$ cat config.mk
export PLATFORM = ihp-sg13g2
export DESIGN_NAME = uart_rx
export DESIGN_NICKNAME = d
export VERILOG_FILES = /design/src/rtl/uart_rx.sv
export SDC_FILE = /design/constraint.sdc
export NUM_CORES = 1
export LEC_CHECK = 0
export BUFFER_PORTS_ARGS = -buffer_cell sg13g2_buf_2
export CORE_UTILIZATION = 45
export CTS_CLUSTER_DIAMETER = 80
export DETAILED_ROUTE_END_ITERATION = 10
export HOLD_SLACK_MARGIN = 0.15
export PLACE_DENSITY = 0.7
export SLEW_MARGIN = 25
export SYNTH_ARGS = -nofsm -noshare
export SYNTH_HDL_FRONTEND = slang
export SYNTH_SLANG_ARGS = --single-unit
$ cat constraint.sdc
create_clock -name user_clock -period 3.2 [get_ports user_clock]
set_input_delay 0.48 -clock user_clock [delete_from_list [all_inputs] [get_ports user_clock]]
set_output_delay 0.48 -clock user_clock [all_outputs]
set_load 0.01 [all_outputs]
$ cat src/rtl/uart_rx.sv
// -----------------------------------------------------------------------------
// uart_rx
//   Serial receive stage of the UART. Samples the USB-RS232 bridge pin (8N1,
//   LSB first) and hands completed bytes to the command/echo logic over a
//   valid/ack handshake. Framing errors and overwritten unacked bytes are
//   flagged with single-cycle pulses.
//
// Ports
//   user_clock    in   1  system clock, rising edge
//   rst           in   1  synchronous, active-high reset
//   usb_rs232_rxd in   1  asynchronous serial input, idles high
//   rx_ack        in   1  consumer has taken rx_data (ignored while rx_valid=0)
//   rx_data       out  8  last good byte, zero-extended above DATA_BITS
//   rx_valid      out  1  rx_data holds an unconsumed byte
//   rx_busy       out  1  receiver is not idle
//   rx_frame_err  out  1  pulse: stop bit sampled low
//   rx_overrun    out  1  pulse: new byte overwrote an unacked byte
// -----------------------------------------------------------------------------
module uart_rx #(
   parameter int CLKS_PER_BIT = 434,
   parameter int DATA_BITS    = 8
) (
   input  logic       user_clock,
   input  logic       rst,
   input  logic       usb_rs232_rxd,
   input  logic       rx_ack,
   output logic [7:0] rx_data,
   output logic       rx_valid,
   output logic       rx_busy,
   output logic       rx_frame_err,
   output logic       rx_overrun
);

   localparam int HALF  = CLKS_PER_BIT / 2;
   localparam int CNT_W = $clog2(CLKS_PER_BIT);
   localparam int IDX_W = $clog2(DATA_BITS);

   localparam logic [CNT_W-1:0] CNT_LAST = CNT_W'(CLKS_PER_BIT - 1);
   localparam logic [CNT_W-1:0] CNT_MID  = CNT_W'(HALF - 1);
   localparam logic [IDX_W-1:0] IDX_LAST = IDX_W'(DATA_BITS - 1);

   localparam logic [2:0] S_IDLE  = 3'd0;
   localparam logic [2:0] S_START = 3'd1;
   localparam logic [2:0] S_DATA  = 3'd2;
   localparam logic [2:0] S_STOP  = 3'd3;
   localparam logic [2:0] S_BREAK = 3'd4;

   logic                 rxd_meta_q;
   logic                 rxd_s_q;
   logic [2:0]           state_q, state_d;
   logic [CNT_W-1:0]     cnt_q, cnt_d;
   logic [IDX_W-1:0]     idx_q, idx_d;
   logic [DATA_BITS-1:0] shift_q, shift_d;
   logic                 load_d;
   logic                 ferr_d;
   logic [7:0]           data_ext;
   logic [7:0]           data_q, data_d;
   logic                 valid_q, valid_d;
   logic                 ovr_d;
   logic                 busy_q;
   logic                 ferr_q;
   logic                 ovr_q;

   // Receive FSM: counter is reused for the half-bit start check and for
   // each full bit period; samples land in the middle of every bit.
   always_comb begin
      state_d = state_q;
      cnt_d   = cnt_q;
      idx_d   = idx_q;
      shift_d = shift_q;
      load_d  = 1'b0;
      ferr_d  = 1'b0;
      case (state_q)
         S_IDLE: begin
            if (!rxd_s_q) begin
               cnt_d   = '0;
               state_d = S_START;
            end
         end
         S_START: begin
            if (cnt_q == CNT_MID) begin
               if (!rxd_s_q) begin
                  cnt_d   = '0;
                  idx_d   = '0;
                  state_d = S_DATA;
               end else begin
                  // Line went back high before mid start bit: a glitch.
                  state_d = S_IDLE;
               end
            end else begin
               cnt_d = cnt_q + 1'b1;
            end
         end
         S_DATA: begin
            if (cnt_q == CNT_LAST) begin
               // LSB arrives first, so shift in at the top and move right.
               shift_d = {rxd_s_q, shift_q[DATA_BITS-1:1]};
               cnt_d   = '0;
               if (idx_q == IDX_LAST) begin
                  state_d = S_STOP;
               end else begin
                  idx_d = idx_q + 1'b1;
               end
            end else begin
               cnt_d = cnt_q + 1'b1;
            end
         end
         S_STOP: begin
            if (cnt_q == CNT_LAST) begin
               if (rxd_s_q) begin
                  load_d  = 1'b1;
                  state_d = S_IDLE;
               end else begin
                  ferr_d  = 1'b1;
                  state_d = S_BREAK;
               end
            end else begin
               cnt_d = cnt_q + 1'b1;
            end
         end
         S_BREAK: begin
            // A low line here is a break or a bad frame, never a new start.
            if (rxd_s_q) begin
               state_d = S_IDLE;
            end
         end
         default: begin
            state_d = S_IDLE;
         end
      endcase
   end

   always_comb begin
      data_ext                = '0;
      data_ext[DATA_BITS-1:0] = shift_q;
   end

   // Output handshake: a load always wins over an ack in the same cycle.
   always_comb begin
      data_d  = data_q;
      valid_d = valid_q;
      if (load_d) begin
         data_d  = data_ext;
         valid_d = 1'b1;
      end else if (rx_ack && valid_q) begin
         valid_d = 1'b0;
      end
      ovr_d = load_d && valid_q && !rx_ack;
   end

   always_ff @(posedge user_clock) begin
      if (rst) begin
         rxd_meta_q <= 1'b1;
         rxd_s_q    <= 1'b1;
         state_q    <= S_IDLE;
         cnt_q      <= '0;
         idx_q      <= '0;
         data_q     <= '0;
         valid_q    <= 1'b0;
         busy_q     <= 1'b0;
         ferr_q     <= 1'b0;
         ovr_q      <= 1'b0;
      end else begin
         rxd_meta_q <= usb_rs232_rxd;
         rxd_s_q    <= rxd_meta_q;
         state_q    <= state_d;
         cnt_q      <= cnt_d;
         idx_q      <= idx_d;
         data_q     <= data_d;
         valid_q    <= valid_d;
         busy_q     <= (state_d != S_IDLE);
         ferr_q     <= ferr_d;
         ovr_q      <= ovr_d;
      end
   end

   // Shift register is pure data; the FSM never reads it before refilling it.
   always_ff @(posedge user_clock) begin
      shift_q <= shift_d;
   end

   assign rx_data      = data_q;
   assign rx_valid     = valid_q;
   assign rx_busy      = busy_q;
   assign rx_frame_err = ferr_q;
   assign rx_overrun   = ovr_q;

endmodule

$ cat ihp-sg13g2_excerpts/config.mk
# Excerpt of ihp-sg13g2/config.mk
# A value set with ?= is a default, which the design's own settings replace.
export DONT_USE_CELLS += \
sg13g2_lgcp_1 \
sg13g2_sighold \
sg13g2_slgcp_1 \
sg13g2_dfrbp_2
export IO_PLACER_V ?= Metal2
export IO_PLACER_H ?= Metal3
export MIN_ROUTING_LAYER    ?= Metal2
export MAX_ROUTING_LAYER    ?= Metal5
$ cat ihp-sg13g2_excerpts/tech.lef
# Excerpt of ihp-sg13g2/lef/sg13g2_tech.lef
LAYER Metal1
  TYPE ROUTING ;
  DIRECTION HORIZONTAL ;
  PITCH 0.42 ;
  WIDTH 0.16 ;
END Metal1
LAYER Metal2
  TYPE ROUTING ;
  DIRECTION VERTICAL ;
  PITCH 0.48 ;
  WIDTH 0.20 ;
END Metal2
LAYER Metal3
  TYPE ROUTING ;
  DIRECTION HORIZONTAL ;
  PITCH 0.42 ;
  WIDTH 0.20 ;
END Metal3
LAYER Metal4
  TYPE ROUTING ;
  DIRECTION VERTICAL ;
  PITCH 0.48 ;
  WIDTH 0.20 ;
END Metal4
LAYER Metal5
  TYPE ROUTING ;
  DIRECTION HORIZONTAL ;
  PITCH 0.42 ;
  WIDTH 0.20 ;
END Metal5
# Excerpt of ihp-sg13g2/lef/sg13g2_stdcell.lef
SITE CoreSite
  CLASS CORE ;
  SIZE 0.48 BY 3.78 ;
END CoreSite
$ cat ihp-sg13g2_excerpts/setRC.tcl
# Excerpt of ihp-sg13g2/setRC.tcl
# kohm/um and pF/um, for estimates until the routed wires are extracted.
set_layer_rc -layer Metal2 -resistance 2.53519E-03 -capacitance 1.69121E-04
set_layer_rc -layer Metal3 -resistance 1.54329E-03 -capacitance 1.82832E-04
set_layer_rc -layer Metal4 -resistance 6.31424E-04 -capacitance 1.66454E-04
set_layer_rc -layer Metal5 -resistance 6.84051E-04 -capacitance 8.57431E-05
set_wire_rc -signal -resistance 2.07259E-03 -capacitance 1.73072E-04
set_wire_rc -clock -resistance 2.48603E-03 -capacitance 1.44812E-04
$ cat ihp-sg13g2_excerpts/cells.lib
/* An excerpt, not the whole library; the values are those that the flow read. It holds, for a
   selection of cell families, the type with the most total area after synthesis of the first run.
   It also covers part of the worst setup path after synthesis of the first run. Delay tables are
   given for some arcs of that path, cut to the rows and columns near its slews and loads. Other
   cells, attributes and tables are omitted. */
/* ihp-sg13g2/lib/sg13g2_stdcell_typ_1p20V_25C.lib */
library (sg13g2_stdcell_typ_1p20V_25C) {
  delay_model : table_lookup;
  capacitive_load_unit (1,pf);
  leakage_power_unit : "1pW";
  time_unit : "1ns";
  voltage_unit : "1V";
  input_threshold_pct_fall : 50;
  input_threshold_pct_rise : 50;
  nom_temperature : 25;
  nom_voltage : 1.2;
  output_threshold_pct_fall : 50;
  output_threshold_pct_rise : 50;
  slew_lower_threshold_pct_fall : 20;
  slew_lower_threshold_pct_rise : 20;
  slew_upper_threshold_pct_fall : 80;
  slew_upper_threshold_pct_rise : 80;
  operating_conditions (sg13g2_stdcell_typ_1p20V_25C) {
    process : 1;
    temperature : 25;
    voltage : 1.2;
  }
  lu_table_template (TIMING_DELAY_7x7ds1) {
    variable_1 : input_net_transition;
    variable_2 : total_output_net_capacitance;
  }
  cell (sg13g2_a21oi_2) {
    area : 14.5152;
    pin (Y) {
      direction : "output";
      function : "!((A1*A2)+B1)";
      max_capacitance : 0.6;
      timing () {
        related_pin : "A2";
        timing_sense : negative_unate;
        timing_type : combinational;
        cell_rise (TIMING_DELAY_7x7ds1) {
          index_1 ("0.0186, 0.0966, 0.174");
          index_2 ("0.001, 0.0468, 0.078");
          values ( \
            "0.0509954, 0.185723, 0.276053", \
            "0.0785486, 0.218856, 0.309313", \
            "0.0945351, 0.246691, 0.338073" \
          );
        }
      }
    }
    pin (A1) {
      direction : "input";
      capacitance : 0.00581304;
    }
    pin (A2) {
      direction : "input";
      capacitance : 0.00608028;
    }
    pin (B1) {
      direction : "input";
      capacitance : 0.00564011;
    }
  }
  cell (sg13g2_and4_1) {
    area : 14.5152;
    pin (X) {
      direction : "output";
      function : "(A*B*C*D)";
      max_capacitance : 0.3;
      timing () {
        related_pin : "D";
        timing_sense : positive_unate;
        timing_type : combinational;
        cell_rise (TIMING_DELAY_7x7ds1) {
          index_1 ("0.174, 0.3294");
          index_2 ("0.001, 0.0234");
          values ( \
            "0.188147, 0.272422", \
            "0.219707, 0.306693" \
          );
        }
      }
    }
    pin (A) {
      direction : "input";
      capacitance : 0.00236977;
    }
    pin (B) {
      direction : "input";
      capacitance : 0.00249579;
    }
    pin (C) {
      direction : "input";
      capacitance : 0.00249119;
    }
    pin (D) {
      direction : "input";
      capacitance : 0.00249915;
    }
  }
  cell (sg13g2_buf_8) {
    area : 23.5872;
    pin (X) {
      direction : "output";
      function : "A";
      max_capacitance : 2.4;
      timing () {
        related_pin : "A";
        timing_sense : positive_unate;
        timing_type : combinational;
        cell_rise (TIMING_DELAY_7x7ds1) {
          index_1 ("0.0186, 0.0966");
          index_2 ("0.001, 0.1872");
          values ( \
            "0.0558704, 0.128711", \
            "0.0936785, 0.167695" \
          );
        }
      }
    }
    pin (A) {
      direction : "input";
      capacitance : 0.00856578;
    }
  }
  cell (sg13g2_dfrbpq_1) {
    area : 48.9888;
    cell_leakage_power : 510.516;
    pin (Q) {
      direction : "output";
      function : "IQ";
      max_capacitance : 0.3;
      timing () {
        related_pin : "CLK";
        timing_sense : non_unate;
        timing_type : rising_edge;
        cell_rise (TIMING_DELAY_7x7ds1) {
          index_1 ("0.0186, 0.0966, 0.174");
          index_2 ("0.001, 0.0234");
          values ( \
            "0.156312, 0.221556", \
            "0.193883, 0.259702", \
            "0.219552, 0.28525" \
          );
        }
      }
    }
    pin (CLK) {
      direction : "input";
      capacitance : 0.00276968;
    }
    pin (D) {
      direction : "input";
      capacitance : 0.00141962;
    }
    pin (RESET_B) {
      direction : "input";
      capacitance : 0.00508666;
    }
    ff (IQ,IQN) {
      clear : "RESET_B'";
      clocked_on : "CLK";
      next_state : "D";
    }
  }
  cell (sg13g2_mux2_1) {
    area : 18.144;
    cell_leakage_power : 246.339;
    pin (X) {
      direction : "output";
      function : "(!S*A0)+(S*A1)";
      max_capacitance : 0.3;
    }
    pin (A0) {
      direction : "input";
      capacitance : 0.00278055;
    }
    pin (A1) {
      direction : "input";
      capacitance : 0.00288461;
    }
    pin (S) {
      direction : "input";
      capacitance : 0.00505031;
    }
  }
  cell (sg13g2_nand2_1) {
    area : 7.2576;
    cell_leakage_power : 81.2456;
    pin (Y) {
      direction : "output";
      function : "!(A*B)";
      max_capacitance : 0.3;
    }
    pin (A) {
      direction : "input";
      capacitance : 0.00288593;
    }
    pin (B) {
      direction : "input";
      capacitance : 0.00297812;
    }
  }
  cell (sg13g2_nand3b_1) {
    area : 12.7008;
    pin (Y) {
      direction : "output";
      function : "!(!A_N*B*C)";
      max_capacitance : 0.3;
      timing () {
        related_pin : "B";
        timing_sense : negative_unate;
        timing_type : combinational;
        cell_fall (TIMING_DELAY_7x7ds1) {
          index_1 ("0.0966, 0.174");
          index_2 ("0.001, 0.0234");
          values ( \
            "0.0810279, 0.225939", \
            "0.0980159, 0.25704" \
          );
        }
      }
    }
    pin (A_N) {
      direction : "input";
      capacitance : 0.00222256;
    }
    pin (B) {
      direction : "input";
      capacitance : 0.00297309;
    }
    pin (C) {
      direction : "input";
      capacitance : 0.00298984;
    }
  }
  cell (sg13g2_nor4_2) {
    area : 21.7728;
    pin (Y) {
      direction : "output";
      function : "!(A+B+C+D)";
      max_capacitance : 0.6;
      timing () {
        related_pin : "B";
        timing_sense : negative_unate;
        timing_type : combinational;
        cell_rise (TIMING_DELAY_7x7ds1) {
          index_1 ("0.0966, 0.174");
          index_2 ("0.001, 0.0468");
          values ( \
            "0.131772, 0.407908", \
            "0.148284, 0.429142" \
          );
        }
      }
    }
    pin (A) {
      direction : "input";
      capacitance : 0.00575888;
    }
    pin (B) {
      direction : "input";
      capacitance : 0.00571716;
    }
    pin (C) {
      direction : "input";
      capacitance : 0.00567206;
    }
    pin (D) {
      direction : "input";
      capacitance : 0.00553397;
    }
  }
}
; Word level (Yosys, flattened, before mapping)
; Index checks and enable logic that the tools add are counted.
[word_totals]
output_inout_bits = 12
wordCells = 65
register_bits = 37
[classes]
n_eq_ne = 12
reduce_logical = 13
add_sub_neg = 2
n_bitwise = 2
n_mux = 25
[ops]
columns = operator, n
row1 = 9-bit 2-to-1 mux, 4
row2 = 9-bit one-hot mux with 4 select lines, 1
row3 = 3-bit 2-to-1 mux, 11
row4 = 3-bit one-hot mux with 5 select lines, 1
row5 = "2-bit inequality test, second input constant", 5
row6 = "9-bit by 1-bit adder with 9-bit output, second input constant", 1
row7 = "9-bit by 8-bit == test with 1-bit output, second input constant", 1
row8 = "9-bit == test, second input constant", 1
row9 = "3-bit by 2-bit == test with 1-bit output, second input constant", 2
row10 = "3-bit == test, second input constant", 2
row11 = 1-bit 2-to-1 mux, 6
row12 = 3-bit one-hot mux with 2 select lines, 1
row13 = 5-bit AND reduction, 1
row14 = 2-bit AND reduction, 2
row15 = 2-bit nonzero test, 2
row16 = 4-bit nonzero test, 1
row17 = "3-bit by 1-bit adder with 3-bit output, second input constant", 1
row18 = "3-bit by 1-bit == test with 1-bit output, second input constant", 1
row19 = 1-bit logical AND, 3
row20 = 3-bit logical NOT, 1
row21 = 3-bit nonzero test, 1
row22 = 3-bit OR reduction, 1
row23 = 2-bit 2-to-1 mux, 1
row24 = 1-bit inverter, 2
row25 = 1-bit logical NOT, 1

; Depth between registers and ports, before layout
; Gate-level depths: netlist of the first run.
[depth]
word_depth = 5
depth_mapped = 7
depth_no_buf = 5

; Worst setup path after synthesis of the first run
; Ideal clock, no wire load.
[synth_timing]
path_kind = reg-to-reg
from = register cnt_q[0]
to = register data_q[1] (netlist: rx_data[1])
path_slack_ns = 1.957
period_less_slack_ns = 1.243
stages_incl_launch_ff = 7
setup_time_ns = 0.126
arrival_ns = 1.117
cell_sequence = dfrbpq_1 nand3b_1 nor4_2 and4_1 buf_8 nand2_2 a21oi_2
[synth_between]
elab_chain_cells = 3
[synth_lines]
columns = element, line
row1 = from (decl), 51  ; logic [CNT_W-1:0] cnt_q, cnt_d;
row2 = from (signal assigned), 167  ; cnt_q <= cnt_d;
row3 = 9-bit == test, 109  ; if (cnt_q == CNT_LAST) begin
row4 = 1-bit 2-to-1 mux, 109
row5 = 1-bit 2-to-1 mux, 73  ; case (state_q)
row6 = to (signal assigned), 169  ; data_q <= data_d;
row7 = to (decl), 57  ; logic [7:0] data_q, data_d;
; No other way between the ends.
; A chain may end at the register's enable or synchronous reset.

; Worst setup path after layout of the first run
[layout_timing]
from = register cnt_q[0]
to = register idx_q[2]
[layout_between]
elab_chain_cells = 3
word_cells_on_any_way = 5
classes_between = eq/ne (4) / reduce/logical (1)
[layout_lines]
columns = element, line
row1 = 9-bit == test or 9-bit by 8-bit == test with 1-bit output (tied branches), "95, 81"
row2 = 2-bit inequality test (no line), --
row3 = 5-bit AND reduction (no line) *, --
row4 = to (signal assigned), 168  ; idx_q <= idx_d;
row5 = to (decl), 52  ; logic [IDX_W-1:0] idx_q, idx_d;
; Every way passes the cells marked *; elsewhere a longest branch is shown, timed or not.

; Cells and area after synthesis of the first run, for the excerpt's cell types
[synth_cells_by_type]
columns = cell_type, n, total_area_um2
row1 = dfrbpq_1, 37, 1812.6
row2 = nand2_1, 25, 181.4
row3 = mux2_1, 8, 145.2
row4 = a21oi_2, 8, 116.1
row5 = buf_8, 2, 47.2
row6 = nand3b_1, 2, 25.4
row7 = nor4_2, 1, 21.8
row8 = and4_1, 1, 14.5
row9 = other types (26), 135, 1338.8
row10 = total, 219, 3703.0

; Slew, load and delay along the worst setup path after synthesis of the first run
; Ideal clock, no wire load.
[synth_path_start]
path_kind = reg-to-reg
launch_clock_arrival_ns = 0.0000
[synth_arcs]
columns = cell_type, pins, edge_in_out, input_transition_ns, output_load_pF, arc_delay_ns
row1 = dfrbpq_1, CLK->Q, rise->rise, 0.0000, 0.0233, 0.2122
row2 = nand3b_1, B->Y, rise->fall, 0.1028, 0.0108, 0.1464
row3 = nor4_2, B->Y, fall->rise, 0.1207, 0.0293, 0.3084
row4 = and4_1, D->X, rise->rise, 0.3039, 0.0087, 0.2443
row5 = buf_8, A->X, rise->rise, 0.0636, 0.0476, 0.0961
row6 = nand2_2, B->Y, rise->fall, 0.0387, 0.0060, 0.0509
row7 = a21oi_2, A2->Y, fall->rise, 0.0374, 0.0014, 0.0589
[synth_capture]
arrival_ns = 1.1171
required_time_ns = 3.0738
path_slack_ns = 1.9568

==> results of run 1 <==
[layout make-up]
cell class / instances / share of cell area (%)
Clock buffer: 9 / 3.132
Clock inverter: 3 / 0.3915
Inverter: 8 / 1.044
Multi-Input combinational cell: 162 / 40.37
Sequential cell: 37 / 43.45
Tie cell: 37 / 6.438
Timing Repair Buffer: 26 / 5.176
[per-stage QoR]
step                      hold slack [ns]  area, µm²
after floorplan                    0.2643       3964
after global placement             0.2790       4024
after detailed placement           0.2835       4024
after CTS                          0.2979       4171
after global routing               0.3169       4171
final                              0.2948       4171
[cell usage in the layout (no fill, tap or decap), drive strengths merged, types with 6 or more instances in the layout]
master	n
a22oi	6
o21ai	7
buf	35
or2	11
nor3	11
tiehi	37
mux2	8
dfrbpq	37
nand3	6
nor2	12
inv	11
nand2b	7
nand2	33
a21oi	22
a21o	6
[metal layers]
metal   wire, µm  vias up
Metal1         -      883
Metal2      3083      707
Metal3      2634       26
Metal4       109        2
Metal5         3        -
[kinds of logic (layout without fill, tap and decap cells)]
family                    Yosys count  in the layout  synth area share, %
buffers and inverters              19             46                5.390
DFF                                37             37                48.95
xor gates and xnor gates            2              2               0.7840
muxes                               8              8                3.920
and+or+nand+nor                   108            108                27.49
other                               1             37               0.1960
AOI/OAI and AO/OA                  44             44                13.27
[power by group]
part           internal (mW)  switching [mW]  total [mW]
Sequential             0.626         0.00201       0.628
Combinational        0.00691          0.0170      0.0240
Clock                  0.106           0.104       0.210
[registers in the layout, indices dropped and copies added, names as in the netlist]
signal,flops
cnt_q,9
data_ext,8
rx_data,8
idx_q,3
state_q,3
rx_busy,1
rx_frame_err,1
rx_overrun,1
rx_valid,1
rxd_meta_q,1
rxd_s_q,1
[path summary, 6_finish.rpt]
| path | end | slack (ns) |
|---|---|---|
| worst max-delay path | idx_q[2] | 1.75 |
| worst min register to register | rxd_s_q | 0.29 |
| worst max register to register | idx_q[2] | 1.75 |
| worst min-delay path | rxd_s_q | 0.29 |
[worst max-delay path, cell delays in order, from the launching register on]
cell and delay (ns):
dfrbpq_1 0.27, nand3b_1 0.22, nor4_2 0.24, and2_1 0.20
buf_1 0.19, nand3_1 0.12, a21oi_1 0.09
[Yosys cell counts, types with 3 or more instances]
library cell	n
mux2_1	8
a22oi_1	6
and3_1	5
nor2_1	12
or4_1	3
nand2_2	8
buf_1	3
nand4_1	4
nor4_1	4
a21oi_2	8
nor2b_1	5
nand3_1	6
inv_1	8
or2_1	10
a221oi_1	3
a21oi_1	14
nand2b_1	5
nand2_1	25
nor3_1	11
dfrbpq_1	37
buf_4	5
o21ai_1	7
a21o_1	6
==> results.txt, run 1 <==
Final setup viols -> 0
Critical Path Fanout Max -> 8
status -> completed
Non-Filler Instances -> 282
Tcrit/Tclk final -> 45.24%
Peak Freq -> 0.6908 GHz
worst endpoint data arrival time -> 1.55 ns
Mapped Avg Cell Area -> 16.91 µm²
Metal4 GRT Util -> 0.1509%
share of cells above drive strength 1 -> 15.60%
Metal3 global-route usage -> 8.680%
crit path launch type -> register
CTS clk-pin slew, worst paths -> 0.05 ns
Final Skew -> 0.006688 ns
PnR Total Power -> 862.1 µW
Multi-input gate area -> 1684 µm²
chip width -> 125.7 µm
GRT Resource Usage Total -> 5.462%
unrepaired setup endpoints after global routing -> false
n_diodes -> 0
Top FF cell, synth -> dfrbpq_1
Slew Viols, Final -> 0
Setup TNS Final -> 0 ns
worst vdd ir -> 1.649 mV
max-fanout violation count -> 0
CTS tree -> done
Die Area -> 15800 µm²
largest net degree at the start of global routing -> 9
fin util -> 53.17%
Final Hold Fails -> 0
register area -> 1813 µm²
CP required -> 3.30 ns
DRC -> 0
hold crit path type -> register to register
post-DP HPWL -> 4.405 mm
port bufs -> 15
Max Buffers Root-to-Sink -> 2
area grow syn2layout -> 12.64%
GR Metal2 Demand/Resource -> 13.64%
dpl cells -> 270
vias per std cell -> 5.738
worst hold stages -> 1
CORE AREA -> 7845 µm²
CP Launch Point -> cnt_q[0]
WL final -> 5.831 mm
cell taking the most area after synthesis -> dfrbpq_1
Rel. slew slack -> 88.03%
vias in the first global route -> 1639
Die H -> 125.7 µm
Root Driver -> buf_4
maxcap violations -> 0
dpl ws -> 1.775 ns
Sink Count -> 37
Post-CTS Resized -> 0
TAP cells -> 0
fill count -> 466
gr busiest metal -> Metal2
Yosys top cell area share -> 48.95%
Mapped Area -> 3703 µm²
reg2reg path depth -> 6
nets@finish -> 285
Rows -> 23
leakage dissipation -> 239.7 nW
total congestion overflow -> 0
Tmin final -> 1.448 ns
H-Tree Level Count -> 3
sequential-to-total area share from yosys stat -> 48.95%
Power Dens Cells -> 206.7 nW/µm²
Routed wire per std cell -> 20.68 µm
post-synthesis cell count -> 219
routed vias -> 1618
Skew-Pair Late Insertion Delay -> 0.23 ns
nature of the critical path endpoint -> register
setup ws final -> 1.752 ns
# Post-CTS Setup Buffers -> 0
Syn. warnings -> 1
DR pass1 iterations -> 4
Inserted Clock Buffers -> 9
Worst Tran Pin Value -> 0.3002 ns
antenna violations before repair -> 0
first-pass GRT wire length -> 9.525 mm
post-route ant nets -> 0
worst hold start -> rxd_meta_q
Starting Density -> 47.20%
cts hold-fix bufs -> 0
synth unique cells -> 34
Ports -> 16
Setup Crit Path Kind -> register to register
worst r2r src -> cnt_q[0]
routability congestion estimate -> 0.4663
drt initial violations -> 93
Seq cells post-synth -> 37
Synth area leaders -> dfrbpq_1 49%, nand2_1 4.9%, mux2_1 3.9%, a21oi_1 3.4%, a21oi_2 3.1%
Power figures use the tool's default switching activity.
==> inputs of run 2 (changes only) <==
--- a/config.mk
+++ b/config.mk
@@ -5,6 +5,7 @@
 export SDC_FILE = /design/constraint.sdc
 export NUM_CORES = 1
 export LEC_CHECK = 0
+export ABC_AREA = 1
 export BUFFER_PORTS_ARGS = -buffer_cell sg13g2_buf_2
 export CORE_UTILIZATION = 45
 export CTS_CLUSTER_DIAMETER = 80
==> constraint.sdc (replaced) <==
create_clock -name user_clock -period 1.4 [get_ports user_clock]
set_input_delay 0.21 -clock user_clock [delete_from_list [all_inputs] [get_ports user_clock]]
set_output_delay 0.21 -clock user_clock [all_outputs]
set_load 0.01 [all_outputs]
==> results.txt, run 2 <==
Final Hold Fails -> 0 (unchanged)
crit-path cells -> inv_8 > nand2_2 > nor2_2 > nand4_1 > nor2_2 > buf_1 > o21ai_1 > a21oi_1
Setup TNS Final -> 0 ns (unchanged)
area grow syn2layout -> 17.26%
post-DP HPWL -> 4.221 mm (-4.2%)
DR pass1 iterations -> 4 (unchanged)
status -> completed
first-pass GRT wire length -> 9.266 mm (-2.7%)
Starting Density -> 47.75% (+0.55 points)
Yosys top cell area share -> 52.25% (+3.3 points)
post-synthesis cell count -> 235 (+7.3%)
Sw Share -> 14.04% (-0.28 points)
routability congestion estimate -> 0.4670 (+0.15%)
dpl cell area -> 3885 µm² (-3.5%)
Metal4 WL -> 103 µm (-5.5%)
Mapped Avg Cell Area -> 14.76 µm² (-13%)
max-fanout violation count -> 0 (unchanged)
Slew Viols, Final -> 0 (unchanged)
mux cell area share after synthesis -> 0% (-3.9 points)
Routed wire per std cell -> 17.53 µm (-15%)
chip width -> 122.8 µm (-2.3%)
Worst Tran Pin Value -> 0.2196 ns (-0.08065 ns)
Inserted Clock Buffers -> 9 (unchanged)
n_diodes -> 0 (unchanged)
Metal2 WL -> 2.895 mm (-6.1%)
Clock Power Share -> 24.1% (-0.3 points)
WL final -> 5.348 mm (-8.3%)
post-route ant nets -> 0 (unchanged)
Max Buffers Root-to-Sink -> 2 (unchanged)
largest net degree at the start of global routing -> 9 (unchanged)
share of cells above drive strength 1 -> 11.80% (-3.8 points)
Seq pwr share -> 72.9% (about the same)
Top reg by flops -> cnt_q
antenna violations before repair -> 0 (unchanged)
worst r2r src -> state_q[2]
nature of the critical path endpoint -> register
CORE AREA -> 7265 µm² (-7.4%)
maxcap violations -> 0 (unchanged)
total congestion overflow -> 0 (unchanged)
CP required -> 1.49 ns (-1.81 ns)
switching pwr -> 276.4 µW (+120%)
sequential-to-total area share from yosys stat -> 52.25% (+3.3 points)
Metal3 wire length -> 2.349 mm (-11%)
GR Metal2 Demand/Resource -> 13.33% (-0.31 points)
Peak Freq -> 0.8031 GHz (+16%)
worst vdd ir -> 4.299 mV (+160%)
Tcrit/Tclk final -> 88.94% (+44 points)
routed vias -> 1541 (-4.8%)
Largest register FFs -> 9 (unchanged)
most frequent cells in the layout -> 44 x nand2_1, 37 x dfrbpq_1, 37 x tiehi
Rel. slew slack -> 91.24% (+3.2 points)
unrepaired setup endpoints after global routing -> false
port bufs -> 15 (unchanged)
Die H -> 122.8 µm (-2.3%)
TAP cells -> 0 (unchanged)
post-synthesis compound-gate area fraction -> 12.34% (-0.93 points)
vias in the first global route -> 1639 (unchanged)
Skew-Pair Late Insertion Delay -> 0.22 ns (about the same)
Crit path top cell by count -> nor2_2
nets@finish -> 308 (+8.1%)
most instantiated cells after synthesis -> 45 x nand2_1, 37 x dfrbpq_1, 29 x inv_1, 22 x nor2_1
Final setup viols -> 0 (unchanged)
post-synthesis xor/xnor area fraction -> 1.674% (+0.89 points)
vias per std cell -> 5.052 (-12%)
worst endpoint data arrival time -> 1.34 ns (-0.21 ns)
leakage dissipation -> 212.5 nW (-11%)
Syn. warnings -> 1 (unchanged)
drt initial violations -> 107 (+15%)
largest family of logic cells by synthesized area -> simple AND/OR/NAND/NOR gates
CP Launch Point -> state_q[2]
worst hold start -> rx_ack
CTS clk-pin slew, worst paths -> 0.04 ns (about the same)
commonest non-fill, non-tap cell in the layout -> nand2_1
Ports -> 16 (unchanged)
Root Driver -> buf_4
R2R setup slack -> 0.15 ns (-1.60 ns)
H-Tree Level Count -> 3 (unchanged)
Synth area leaders -> dfrbpq_1 52%, nand2_1 9.4%, a21oi_1 5.5%, o21ai_1 5.5%, nor2_1 4.6%
synth unique cells -> 27 (-21%)
Power Dens Cells -> 483.9 nW/µm² (+130%)
Int Pwr -> 1.692 mW (+130%)
critical path's slowest cell -> dfrbpq_1
simple-gate share of the synthesized area -> 26.36% (-1.1 points)
Finished Cell Area -> 4068 µm² (-2.5%)
GRT Resource Usage Total -> 5.385% (-0.077 points)
Tmin final -> 1.245 ns (-0.2025 ns)
Final Skew -> 0.003987 ns (-0.002701 ns)
top-count cell post-synth -> nand2_1
Metal3 global-route usage -> 8.567% (-0.11 points)
Comb power frac -> 3.0% (+0.2 points)
Setup Crit Path Kind -> register to register
Rows -> 22 (-4.3%)
DRC -> 0 (unchanged)
crit path launch type -> register
Sink Count -> 37 (unchanged)
Metal4 GRT Util -> 0.2764% (+0.13 points)
cell taking the most area after synthesis -> dfrbpq_1
CTS tree -> done
gr busiest metal -> Metal2
Top FF cell, synth -> dfrbpq_1
Critical Path Fanout Max -> 8 (unchanged)
fin util -> 55.99% (+2.8 points)
slowest stage delay, CP -> 0.23 ns (-0.04 ns)
Seq cells post-synth -> 37 (unchanged)
hold crit path type -> input pin to register
Die Area -> 15080 µm² (-4.6%)
Mapped Area -> 3469 µm² (-6.3%)
## run 2: cell count changes after synthesis, moves of 6 or more
cell	delta
nand2_2	-7
o21ai_1	+14
or2_1	-10
a21oi_2	-7
a21o_1	-6
nand2_1	+20
nor2_1	+10
a21oi_1	+7
inv_1	+21
mux2_1	-8
## run 2: repair_timing
action,CTS,global route
hold endpoints to repair,2,0
setup buffers,0,0
setup endpoints to repair,0,2
hold buffers,2,0
gates resized for setup,0,1
## run 2: final timing paths
check,end,cells after the start
worst max-delay path,rx_data[7],8
worst min-delay path,rx_overrun,3
worst max register to register,rx_data[7],8
worst min register to register,rxd_s_q,1
## run 2: critical path, delay by kind of cell (launching register included)
family	cells	cell delay (ns)
simple gates	4	0.49
flops	1	0.23
buf+inv	2	0.23
compound gates	2	0.16
## run 2: cells by family (layout without fill, tap and decap cells)
kind of cell,after synthesis,count (layout)
AND/OR/NAND/NOR,110,110
AO/OA/AOI/OAI,46,46
flip-flops,37,37
buffers and inverters,37,71
XOR/XNOR,4,4
other,1,37
## run 2: final cells by class
type                       instances  area, µm²
fill                             418       3197
inverter                          32      194.1
multi-input combinational        160       1404
clock buffer                       9      130.6
sequential                        37       1813
clock inverter                     3      16.33
tie                               37      268.5
timing repair buffer              27      241.3
## run 2: power by group through the flow
stage | Sequential (mW) | Combinational [mW] | Clock [mW]
finish | 1.43 | 0.0595 | 0.474
global route | 1.43 | 0.0674 | 0.542
CTS | 1.43 | 0.0580 | 0.497
detailed placement | 1.45 | 0.0545 | 0
global placement | 1.45 | 0.0550 | 0
floorplan | 1.45 | 0.0398 | 0
## run 2: stage by stage
step / hold slack [ns] / total power [mW] / cells / setup WS, ns
6_report: 0.1959 / 1.968 / 305 / 0.1549
5_1_grt: 0.1764 / 2.042 / 305 / 0.002255
4_1_cts: 0.1828 / 1.989 / 305 / 0.1476
3_5_place_dp: 0.2577 / 1.506 / 291 / 0.1569
3_3_place_gp: 0.2548 / 1.506 / 291 / 0.2018
2_1_floorplan: 0.2526 / 1.490 / 271 / 0.2817
## run 2: per-layer routing
layer,up-vias,part of all wire [%]
Metal1,890,-
Metal2,633,54
Metal3,18,44
Metal4,0,1.9
Metal5,-,0
==> inputs of run 3 (changes only) <==
--- a/config.mk
+++ b/config.mk
@@ -7,11 +7,11 @@
 export LEC_CHECK = 0
 export ABC_AREA = 1
 export BUFFER_PORTS_ARGS = -buffer_cell sg13g2_buf_2
-export CORE_UTILIZATION = 45
+export CORE_UTILIZATION = 40
 export CTS_CLUSTER_DIAMETER = 80
 export DETAILED_ROUTE_END_ITERATION = 10
 export HOLD_SLACK_MARGIN = 0.15
-export PLACE_DENSITY = 0.7
+export PLACE_DENSITY = 0.64
 export SLEW_MARGIN = 25
 export SYNTH_ARGS = -nofsm -noshare
 export SYNTH_HDL_FRONTEND = slang
==> constraint.sdc (replaced) <==
create_clock -name user_clock -period 1.17 [get_ports user_clock]
set_input_delay 0.1755 -clock user_clock [delete_from_list [all_inputs] [get_ports user_clock]]
set_output_delay 0.1755 -clock user_clock [all_outputs]
set_load 0.01 [all_outputs]
==> results.txt, run 3 (synthesis results as in run 2) <==
status -> completed
Comb power frac -> 3.4% (+0.4 points)
largest net degree at the start of global routing -> 9 (unchanged)
share of cells above drive strength 1 -> 19.03% (+7.2 points)
Tcrit/Tclk final -> 98.47% (+9.5 points)
port bufs -> 15 (unchanged)
antenna violations before repair -> 0 (unchanged)
reg2reg path depth -> 9 (+1)
vias per std cell -> 5.127 (+1.5%)
Metal4 GRT Util -> 0.1460% (-0.13 points)
Int Pwr -> 2.032 mW (+20%)
CORE AREA -> 8404 µm² (+16%)
R2R setup slack -> 0.02 ns (-0.14 ns)
most frequent cells in the layout -> 38 x nand2_1, 37 x tiehi, 30 x inv_1
worst endpoint data arrival time -> 1.24 ns (-0.10 ns)
CP Launch Point -> cnt_q[6]
dpl cells -> 308 (+5.8%)
leakage dissipation -> 264.6 nW (+24%)
Hold Slack -> 0.2690 ns (+0.07314 ns)
PnR Total Power -> 2.376 mW (+21%)
Starting Density -> 41.28% (-6.5 points)
Seq pwr share -> 72.3% (-0.6 points)
area grow syn2layout -> 26.15%
CTS clk-pin slew, worst paths -> 0.04 ns (about the same)
GRT Resource Usage Total -> 5.511% (+0.13 points)
Setup TNS Final -> 0 ns (unchanged)
chip width -> 128.1 µm (+4.3%)
GR Metal2 Demand/Resource -> 14.22% (+0.89 points)
Routed wire per std cell -> 17.84 µm (+1.8%)
Endpoint, Worst Hold -> rxd_s_q
Skew-Pair Late Insertion Delay -> 0.23 ns (about the same)
Worst Tran Pin Value -> 0.1924 ns (-0.02718 ns)
worst hold start -> rxd_meta_q
first-pass GRT wire length -> 9.662 mm (+4.3%)
Metal3 global-route usage -> 8.378% (-0.19 points)
post-DP HPWL -> 4.475 mm (+6.0%)
Sink Count -> 37 (unchanged)
hold crit path type -> register to register
Largest register FFs -> 9 (unchanged)
Power Dens Cells -> 543.0 nW/µm² (+12%)
vias in the first global route -> 1697 (+3.5%)
nets@finish -> 334 (+8.4%)
nature of the critical path endpoint -> register
H-Tree Level Count -> 3 (unchanged)
Tmin final -> 1.152 ns (-0.09299 ns)
Sw Share -> 14.48% (+0.44 points)
Peak Freq -> 0.8680 GHz (+8.1%)
Setup Crit Path Kind -> register to register
worst vdd ir -> 4.560 mV (+6.1%)
total congestion overflow -> 0 (unchanged)
worst r2r src -> cnt_q[6]
Max Buffers Root-to-Sink -> 2 (unchanged)
crit path launch type -> register
CP required -> 1.26 ns (-0.23 ns)
WL final -> 5.906 mm (+10%)
Ports -> 16 (unchanged)
Final setup viols -> 0 (unchanged)
Slew Viols, Final -> 0 (unchanged)
Final Skew -> 0.004386 ns (+0.0003994 ns)
max-fanout violation count -> 0 (unchanged)
TAP cells -> 0 (unchanged)
unrepaired setup endpoints after global routing -> true
worst hold stages -> 1 (-2)
Root Driver -> buf_4
Non-Filler Instances -> 331 (+8.5%)
Critical Path Fanout Max -> 5 (-3)
fin util -> 52.07% (-3.9 points)
commonest non-fill, non-tap cell in the layout -> nand2_1
CTS tree -> done
maxcap violations -> 0 (unchanged)
drt initial violations -> 92 (-14%)
Die H -> 128.1 µm (+4.3%)
switching pwr -> 344.2 µW (+25%)
Inserted Clock Buffers -> 9 (unchanged)
DR pass1 iterations -> 4 (unchanged)
n_diodes -> 0 (unchanged)
worst reg2reg path endpoint -> data_ext[3]
Die Area -> 16420 µm² (+8.9%)
routability congestion estimate -> 0.4581 (-1.9%)
Clock Power Share -> 24.4% (+0.3 points)
Rows -> 24 (+9.1%)
Final Hold Fails -> 0 (unchanged)
Top reg by flops -> cnt_q
routed vias -> 1697 (+10%)
DRC -> 0 (unchanged)
gr busiest metal -> Metal2
post-route ant nets -> 0 (unchanged)
Rel. slew slack -> 92.33% (+1.1 points)
[run 3: power groups by stage]
stage	sequential (mW)	clock, mW	combinational (mW)
floorplan	1.74	0	0.0476
global route	1.71	0.660	0.0910
CTS	1.71	0.605	0.0761
global placement	1.74	0	0.0704
finish	1.72	0.579	0.0800
detailed placement	1.74	0	0.0700
[run 3: final cells by class]
cell class,instances,area [µm²]
clock buffers,9,130.6
clock inverters,3,16.33
fillers,514,4028
inverters,32,197.8
multi-input cells,160,1441
flip-flops and latches,37,1827
tie cells,37,268.5
repair buffers,53,495.3
[run 3: worst max path at each step]
stage / end / slack (ns)
final: data_ext[3] / 0.02
after global routing: rx_busy / -0.09
after CTS: rx_data[7] / 0.001
after detailed placement: rx_data[1] / -0.003
after global placement: cnt_q[3] / 0.02
after floorplan: rx_data[6] / 0.05
[run 3: critical path: stages, from the launching register on]
cell and delay, ns:
dfrbpq_2 0.20, inv_4 0.03, nand2_2 0.05, nor3_2 0.11
buf_1 0.09, nand3_1 0.12, nor2_2 0.18, buf_1 0.13
nand2_1 0.06, o21ai_1 0.05
[run 3: per-layer routing]
metal	wire [µm]	vias to the layer above	share of wire, %
Metal5	0	-	0
Metal2	3271	731	55
Metal3	2477	25	42
Metal4	157	0	2.7
Metal1	-	941	-
[run 3: per-stage QoR]
step / cell area [µm²] / setup slack (ns)
after floorplan: 3730 / 0.05166
after global placement: 4015 / 0.01686
after detailed placement: 4015 / -0.003324
after CTS: 4213 / 0.001185
after global routing: 4376 / -0.08672
final: 4376 / 0.01787
[run 3: repair_timing]
item | CTS | global route
resized for setup | 1 | 29
setup buffers | 0 | 9
hold endpoints to repair | 4 | 0
setup endpoints to repair | 5 | 32
pin swaps | 1 | 10
hold buffers | 3 | 0
